===== src/rtl/gshare_bp_pkg.sv =====
// Shared branch-predictor types: 2-bit saturating counter, its helpers and FSM states.
// Counter helpers match the cpu_modules pht_inc/pht_dec semantics.
package gshare_bp_pkg;

  typedef logic [1:0] bp_cnt_t;

  localparam bp_cnt_t BP_CNT_WNT = 2'b01;

  typedef enum logic [0:0] {
    BP_INIT = 1'b0,
    BP_RUN  = 1'b1
  } bp_state_t;

  function automatic bp_cnt_t pht_inc(input bp_cnt_t cnt);
    if (cnt == 2'b11) begin
      return 2'b11;
    end else begin
      return cnt + 2'b01;
    end
  endfunction

  function automatic bp_cnt_t pht_dec(input bp_cnt_t cnt);
    if (cnt == 2'b00) begin
      return 2'b00;
    end else begin
      return cnt - 2'b01;
    end
  endfunction

  function automatic bp_cnt_t pht_step(input bp_cnt_t cnt, input logic taken);
    if (taken) begin
      return pht_inc(cnt);
    end else begin
      return pht_dec(cnt);
    end
  endfunction

endpackage


===== src/rtl/gshare_pht.sv =====
// Pattern history table: 1R1W array of 2-bit counters, combinational read, synchronous write.
// The write port either loads the weakly-not-taken init value or steps the addressed counter.
module gshare_pht
  import gshare_bp_pkg::*;
#(
  parameter int IDX_W = 10
) (
  input  logic             clk,
  input  logic             we_i,
  input  logic             init_i,
  input  logic             taken_i,
  input  logic [IDX_W-1:0] waddr_i,
  input  logic [IDX_W-1:0] raddr_i,
  output logic [1:0]       rdata_o
);

  localparam int DEPTH = 2 ** IDX_W;

  bp_cnt_t mem_q [DEPTH];
  bp_cnt_t wdata;

  always_comb begin
    if (init_i) begin
      wdata = BP_CNT_WNT;
    end else begin
      wdata = pht_step(mem_q[waddr_i], taken_i);
    end
  end

  // Storage is deliberately unreset; the owner sweeps it after reset.
  always_ff @(posedge clk) begin
    if (we_i) begin
      mem_q[waddr_i] <= wdata;
    end
  end

  assign rdata_o = mem_q[raddr_i];

endmodule


===== src/rtl/gshare_bp.sv =====
// Gshare branch-direction predictor: PC xor global history indexes a 2-bit counter table.
// Optional GSHARE_BYPASS_EN forwards a same-cycle update to a colliding prediction.
module gshare_bp
  import gshare_bp_pkg::*;
#(
  parameter int XLEN  = 64,
  parameter int IDX_W = 10
) (
  input  logic             clk,
  input  logic             rst_n,
  input  logic             pred_req_i,
  input  logic [XLEN-1:0]  pred_pc_i,
  output logic             pred_ready_o,
  output logic             pred_valid_o,
  output logic             pred_taken_o,
  output logic [IDX_W-1:0] pred_ghr_o,
  input  logic             upd_valid_i,
  input  logic [XLEN-1:0]  upd_pc_i,
  input  logic [IDX_W-1:0] upd_ghr_i,
  input  logic             upd_taken_i,
  input  logic             upd_mispredict_i
);

  bp_state_t        state_q, state_d;
  logic [IDX_W-1:0] init_ptr_q, init_ptr_d;
  logic [IDX_W-1:0] ghr_q, ghr_d;
  logic             pred_ready_q, pred_ready_d;
  logic             pred_valid_q, pred_valid_d;
  logic             pred_taken_q, pred_taken_d;
  logic [IDX_W-1:0] pred_ghr_q, pred_ghr_d;

  logic [IDX_W-1:0] rd_idx;
  logic [IDX_W-1:0] upd_idx;
  logic [IDX_W-1:0] pht_waddr;
  logic             pht_we;
  logic             pht_init;
  logic [1:0]       rd_cnt;
  bp_cnt_t          pred_cnt;
  logic             accept;
  logic             upd_en;
  logic             unused_pc_bits;

  assign rd_idx  = pred_pc_i[IDX_W+1:2] ^ ghr_q;
  assign upd_idx = upd_pc_i[IDX_W+1:2] ^ upd_ghr_i;
  assign accept  = pred_req_i & pred_ready_q;
  assign upd_en  = upd_valid_i & (state_q == BP_RUN);

  assign unused_pc_bits = ^{pred_pc_i[XLEN-1:IDX_W+2], pred_pc_i[1:0],
                            upd_pc_i[XLEN-1:IDX_W+2], upd_pc_i[1:0]};

  always_comb begin
    if (state_q == BP_INIT) begin
      pht_we    = 1'b1;
      pht_init  = 1'b1;
      pht_waddr = init_ptr_q;
    end else begin
      pht_we    = upd_en;
      pht_init  = 1'b0;
      pht_waddr = upd_idx;
    end
  end

  gshare_pht #(
    .IDX_W (IDX_W)
  ) u_pht (
    .clk     (clk),
    .we_i    (pht_we),
    .init_i  (pht_init),
    .taken_i (upd_taken_i),
    .waddr_i (pht_waddr),
    .raddr_i (rd_idx),
    .rdata_o (rd_cnt)
  );

`ifdef GSHARE_BYPASS_EN
  // A colliding update is visible to the prediction as if it had already been written.
  always_comb begin
    if (upd_en && (upd_idx == rd_idx)) begin
      pred_cnt = pht_step(rd_cnt, upd_taken_i);
    end else begin
      pred_cnt = rd_cnt;
    end
  end
`else
  assign pred_cnt = rd_cnt;
`endif

  always_comb begin
    state_d    = state_q;
    init_ptr_d = init_ptr_q;
    case (state_q)
      BP_INIT: begin
        init_ptr_d = init_ptr_q + {{(IDX_W-1){1'b0}}, 1'b1};
        if (init_ptr_q == {IDX_W{1'b1}}) begin
          state_d = BP_RUN;
        end else begin
          state_d = BP_INIT;
        end
      end
      BP_RUN:  state_d = BP_RUN;
      default: state_d = BP_INIT;
    endcase
    pred_ready_d = (state_d == BP_RUN);
  end

  // Mispredict repair wins over the speculative shift; the prediction still sees pre-repair ghr.
  always_comb begin
    pred_valid_d = accept;
    if (accept) begin
      pred_taken_d = pred_cnt[1];
      pred_ghr_d   = ghr_q;
    end else begin
      pred_taken_d = pred_taken_q;
      pred_ghr_d   = pred_ghr_q;
    end

    if (upd_en && upd_mispredict_i) begin
      ghr_d = {upd_ghr_i[IDX_W-2:0], upd_taken_i};
    end else if (accept) begin
      ghr_d = {ghr_q[IDX_W-2:0], pred_cnt[1]};
    end else begin
      ghr_d = ghr_q;
    end
  end

  always_ff @(posedge clk) begin
    if (!rst_n) begin
      state_q      <= BP_INIT;
      init_ptr_q   <= {IDX_W{1'b0}};
      ghr_q        <= {IDX_W{1'b0}};
      pred_ready_q <= 1'b0;
      pred_valid_q <= 1'b0;
      pred_taken_q <= 1'b0;
      pred_ghr_q   <= {IDX_W{1'b0}};
    end else begin
      state_q      <= state_d;
      init_ptr_q   <= init_ptr_d;
      ghr_q        <= ghr_d;
      pred_ready_q <= pred_ready_d;
      pred_valid_q <= pred_valid_d;
      pred_taken_q <= pred_taken_d;
      pred_ghr_q   <= pred_ghr_d;
    end
  end

  assign pred_ready_o = pred_ready_q;
  assign pred_valid_o = pred_valid_q;
  assign pred_taken_o = pred_taken_q;
  assign pred_ghr_o   = pred_ghr_q;

endmodule


===== config.mk =====
export PLATFORM = ihp-sg13g2
export DESIGN_NAME = gshare_bp
export DESIGN_NICKNAME = d
export VERILOG_FILES = /design/src/rtl/gshare_bp_pkg.sv /design/src/rtl/gshare_pht.sv /design/src/rtl/gshare_bp.sv
export SDC_FILE = /design/constraint.sdc
export NUM_CORES = 2
export LEC_CHECK = 0
export ABC_AREA = 1
export BUFFER_PORTS_ARGS = -buffer_cell sg13g2_buf_2
export CAP_MARGIN = 20
export CORE_UTILIZATION = 33
export CTS_BUF_LIST = sg13g2_buf_2 sg13g2_buf_4 sg13g2_buf_8
export CTS_CLUSTER_SIZE = 7
export DETAILED_ROUTE_END_ITERATION = 8
export RECOVER_POWER = 25
export SYNTH_ARGS = -nofsm -noshare
export SYNTH_HDL_FRONTEND = slang
export SYNTH_HIERARCHICAL = 1
export SYNTH_SLANG_ARGS = --single-unit

===== constraint.sdc =====
create_clock -name clk -period 3.9 [get_ports clk]
set_input_delay 0.78 -clock clk [delete_from_list [all_inputs] [get_ports clk]]
set_output_delay 0.78 -clock clk [all_outputs]
set_load 0.01 [all_outputs]

# Word-level counts from Yosys, hierarchy flattened
# Memory sizes are Yosys's and may differ from the RTL's.
# Index checks and enable logic that the tools add are counted.
[word_totals] elab_cells=32 ram_bits=2048 rom_bits=0 inputBits=144 reg_bits=33 mem_count=1 out_inout_bits=13 latch_bits=0
[op_classes] add_sub_neg=3 reduce_logical=3 div_mod_pow=0 bitwise_logic=5 n_mul=0 n_eq_ne=2 order_cmp=0 n_shift=0 n_mux=12
[memory_table] memory="u_pht.mem_q" depth=1024 width=2 rd=2 rd_ports_with_merged_regs=0 wr=1 line_no="gshare_pht.sv:19" source="bp_cnt_t mem_q [DEPTH];"
[ops] op="2-to-1 mux 10 bit" count=3
[ops] op="XOR 10 bit" count=2
[ops] op="adder 10 x 1 -> 10 bit, second input constant" count=1
[ops] op="equality test 10 bit, second input constant" count=1
[ops] op="2-to-1 mux 2 bit" count=4
[ops] op="2-to-1 mux 1 bit" count=4
[ops] op="adder 2 x 1 -> 2 bit, second input constant" count=1
[ops] op="AND 1 bit" count=2
[ops] op="equality test 2 bit, second input constant" count=1
[ops] op="zero test 2 bit" count=1
[ops] op="one-hot mux 1 bit (2 select lines)" count=1
[ops] op="nonzero test 2 bit" count=1
[ops] op="subtractor 2 x 1 -> 2 bit, second input constant" count=1
[ops] op="logical AND 1 bit" count=1
[ops] op="NOT 1 bit" count=1

# Longest topological paths before layout
# An unclocked memory read counts as a cell.
[logic_depth] ltp_word=7 depth_mapped=32 ltp_nobuf=24

# Cells and area by module
# Netlist, hierarchy kept.
[modules_own_cells] module="gshare_pht" instances=1 seq_area_each_um2=100329.1 cells_each=19770 area_per_inst_um2=253428.3
[modules_own_cells] module="gshare_bp" instances=1 seq_area_each_um2=1616.6 cells_each=210 area_per_inst_um2=3186.1

# Worst setup path after synthesis
# No wires, ideal clock.
[synth_timing] path_type="input to register" from="input port upd_pc_i[2]" to="memory u_pht/mem_q[160][0] in the netlist's numbering" setup_time_ns=0.118 path_slack_ns=0.937 required_ns=3.782 path_buffers=9 path_stages=27 arrival_ns=2.845 cell_sequence="xnor2_1 > o21ai_1 > buf_16 > nor2_2 > buf_16 > buf_16 > buf_16 > buf_16 > a22oi_1 > nand2_1 > nand2_1 > nand2_1 > nor2_2 > nand2_2 > nand2_2 > nand2_1 > nor2_2 > nor2b_2 > nand3_1 > a21oi_2 > nand2_2 > buf_16 > buf_16 > buf_16 > buf_16 > nand2_2 > nand2_2"
[synth_via] elab_chain_cells=7
[synth_rtl] item="start: declaration" line_no="gshare_bp.sv:18" source="input logic [XLEN-1:0] upd_pc_i,"
[synth_rtl] item="XOR 10 bit (*)" line_no="gshare_bp.sv:44" source="assign upd_idx = upd_pc_i[IDX_W+1:2] ^ upd_ghr_i;"
[synth_rtl] item="2-to-1 mux 10 bit (*)" line_no="gshare_bp.sv:52" source="if (state_q == BP_INIT) begin"
[synth_rtl] item="net pht_waddr[0]" line_no="gshare_bp.sv:34" source="logic [IDX_W-1:0] pht_waddr;"
[synth_rtl] item="memory (1024 x 2 bit)"
[synth_rtl] item="subtractor 2 x 1 -> 2 bit (tied with other cells)" line_no="gshare_bp_pkg.sv:26" source="return cnt - 2'b01;"
[synth_rtl] item="2-to-1 mux 2 bit (on tied branches)" line_no="gshare_bp_pkg.sv:23, gshare_bp_pkg.sv:15"
[synth_rtl] item="2-to-1 mux 2 bit" line_no="gshare_bp_pkg.sv:31" source="if (taken) begin"
[synth_rtl] item="2-to-1 mux 2 bit" line_no="gshare_pht.sv:23" source="if (init_i) begin"
[synth_rtl] item="end: declaration" line_no="gshare_pht.sv:19"
# Mark *: on every way through the listed nets, which the timed path passes. The rest lies on a longest branch.

# Final worst setup path
[layout_timing] from="input port upd_ghr_i[0]" to="memory u_pht/mem_q[663][1] in the netlist's numbering"
[layout_via] elab_chain_cells=7
[layout_rtl] item="start: declaration" line_no="gshare_bp.sv:19" source="input logic [IDX_W-1:0] upd_ghr_i,"
[layout_rtl] item="XOR 10 bit (*)" line_no="gshare_bp.sv:44"
[layout_rtl] item="2-to-1 mux 10 bit (*)" line_no="gshare_bp.sv:52"
[layout_rtl] item="net pht_waddr[0]" line_no="gshare_bp.sv:34"
[layout_rtl] item="memory (1024 x 2 bit)"
[layout_rtl] item="subtractor 2 x 1 -> 2 bit (tied with other cells)" line_no="gshare_bp_pkg.sv:26"
[layout_rtl] item="2-to-1 mux 2 bit (on tied branches)" line_no="gshare_bp_pkg.sv:23, gshare_bp_pkg.sv:15"
[layout_rtl] item="2-to-1 mux 2 bit" line_no="gshare_bp_pkg.sv:31"
[layout_rtl] item="2-to-1 mux 2 bit" line_no="gshare_pht.sv:23"
# Marked as above.

==> impl_metrics.py <==
metrics = {
    "floorplanning": {
        "initial_utilization_pct": 33.2,
        "ioPinCount": 157,
        "coreArea_sq_um": 726000,
        "die_h_um": 889,
        "die_w_um": 889,
        "die_area_sq_um": 791000,
        "taps": 0,
        "fp-row-count": 225,
    },
    "finish": {
        "instances_no_fill": 21566,
        "final_common_cell": "nand2_1",
        "fillers": 47579,
        "area_growth_pct": 11.1,
        "final_nets": 21685,
        "mostFrequentLayoutCells": "nand2_1, tiehi, dfrbpq_1, nor2_1, inv_1",
        "drive_gt1_share_pct": 10.6,
    },
    "sta": {
        "slew_violations": 0,
        "clock_skew_ns": 0.0222,
        "setup_ws_ns": 0.133,
        "hold_viol_final": 0,
        "drv_fanout": 2,
        "rsz0062_at_grt": "false",
        "period_needed_ns": 3.77,
        "max_freq_ghz": 0.265,
        "worstMarginPinSlew_ns": 0.728,
        "setup_viol_count_final": 0,
        "period_share_pct": 96.6,
        "relSlewSlack_pct": 70.9,
    },
    "placed_design": {
        "dpl.hpwl_um": 520000,
        "gp_congestion": 0.514,
        "place_ws_ns": -0.597,
        "dp_cells": 21168,
        "io_buffers": 48,
    },
    "clock_tree": {
        "cts.path.max_buffers": 4,
        "numCtsBuffers": 371,
        "h-tree-depth": 6,
        "cts_tree": "done",
        "clock_latency_ns": 0.54,
        "clk_pin_slew_ns": 0.03,
        "root_buffer": "buf_8",
        "clock_sink_count": 2081,
    },
    "pwr": {
        "p_leak_nw": 29600,
        "ir_drop_uv": 15200,
        "powerDensity_nw_per_um2": 169,
    },
    "setup_path": {
        "crit_path_end_kind": "flip-flop",
        "cp_slowest_cell": "o21ai_1",
        "rr_startpoint": "pred_ready_o$_SDFF_PN0_",
        "required_ns": 4.31,
        "reg2reg_depth": 31,
        "crit_fanout": 8,
        "cp_data_arrival_time_ns": 4.18,
        "startpoint": "upd_ghr_i[0]",
        "crit_type": "input pin to flip-flop",
        "slowest_delay_ns": 0.23,
        "critical_path.startpoint_type": "input pin",
        "crit_top_cell": "nand2_1",
    },
    "job": {
        "cap_violations": 0,
    },
    "grt": {
        "grt_max_degree": 9,
        "track_usage_pct": 10.5,
        "grt_pass1_wl_um": 948000,
        "grt_remaining_overflow": 0,
        "antenna_found_initial": 7,
        "grt_pass1_vias": 117103,
    },
    "drt": {
        "final_antenna_net_count": 0,
        "routed_wl_um": 673000,
        "viasPerCell": 5.72,
        "dr_wl_metal4_um": 48700,
        "dr.pass1.iters": 5,
        "vias": 123396,
        "drtIter0Drc": 8753,
        "metal2Wirelength_um": 302000,
        "drc": 0,
        "routed-wl-metal3_um": 319000,
        "wl_per_cell_um": 31.2,
    },
    "hold_path": {
        "hold_depth": 2,
        "worstHoldStart": "pred_ghr_o[9]$_SDFFE_PN0P_",
        "hp-class": "flip-flop to flip-flop",
    },
    "outcome": {
        "violations": "fanout limit",
        "outcome": "finished with violations",
    },
    "logic_synthesis": {
        "synth_warnings": 4,
        "synthCells": 18173,
        "syn-cell-area_sq_um": 241000,
        "syn_avg_cell_area_sq_um": 13.3,
    },
}
-- timing repair --
item,4_1_cts,5_1_grt
hold buffers,0,0
cloned,0,0
resized for setup,1,5
setup buffers,0,0
endpoints found under the setup margin,8,64
-- metal layers --
| layer | share of wire, % | GRT usage (%) | vias to the layer above |
|---|---|---|---|
| Metal1 | - | - | 62341 |
| Metal2 | 45 | 23.3 | 55807 |
| Metal3 | 47 | 18.4 | 5093 |
| Metal4 | 7.2 | 0.790 | 155 |
| Metal5 | 0.41 | 0.0970 | - |
-- worst max-delay path: cells and delay by family --
family | cells | cell delay [ns]
AOI/OAI and AO/OA | 2 | 0.45
buffers and inverters | 13 | 1.70
and+or+nand+nor | 16 | 1.07
xor gates and xnor gates | 1 | 0.14
-- final timing paths --
kind | to | slack [ns]
max | u_pht/mem_q[663][1]$_DFFE_PP_ | 0.13
min | pred_ghr_o[9]$_SDFFE_PN0P_ | 0.29
max reg2reg | u_pht/mem_q[663][1]$_DFFE_PP_ | 0.28
min reg2reg | pred_ghr_o[9]$_SDFFE_PN0P_ | 0.29
-- where the power goes --
part,internal [W],total (W),switching [W]
combinational,0.000811,0.00259,0.00177
sequential,0.0289,0.0289,0.0000136
clock,0.00743,0.0136,0.00614
-- registers in the layout, summed over array words and instances (netlist names) --
name / count
ghr_q: 10
pred_valid_o: 1
init_ptr_q: 10
pred_ready_o: 1
pred_taken_o: 1
u_pht/mem_q: 2048
pred_ghr_o: 10
-- cell type report --
| class | instances | area, sq um | area share, % |
|---|---|---|---|
| Multi-Input combinational cell | 12885 | 104000 | 38.8 |
| Sequential cell | 2081 | 102000 | 38.1 |
| Antenna cell | 2 | 10.9 | 0.00407 |
| Clock inverter | 2 | 10.9 | 0.00407 |
| Tie cell | 2081 | 15100 | 5.64 |
| Clock buffer | 394 | 9290 | 3.47 |
| Timing Repair Buffer | 2258 | 27200 | 10.2 |
| Inverter | 1863 | 10300 | 3.86 |
-- metrics by stage --
step	hold slack [ns]	utilization [%]	setup TNS, ns	area (sq um)	total power, W
finish	0.289	36.9	0	268000	0.0451
global route	0.262	36.9	0	268000	0.0460
CTS	0.260	37.0	0	269000	0.0450
detailed placement	0.281	35.7	-322.14	259000	0.0317
global placement	0.278	35.7	-246.41	259000	0.0317
floorplan	0.269	-	0	256000	0.0309
(Power assumes the default switching activity.)
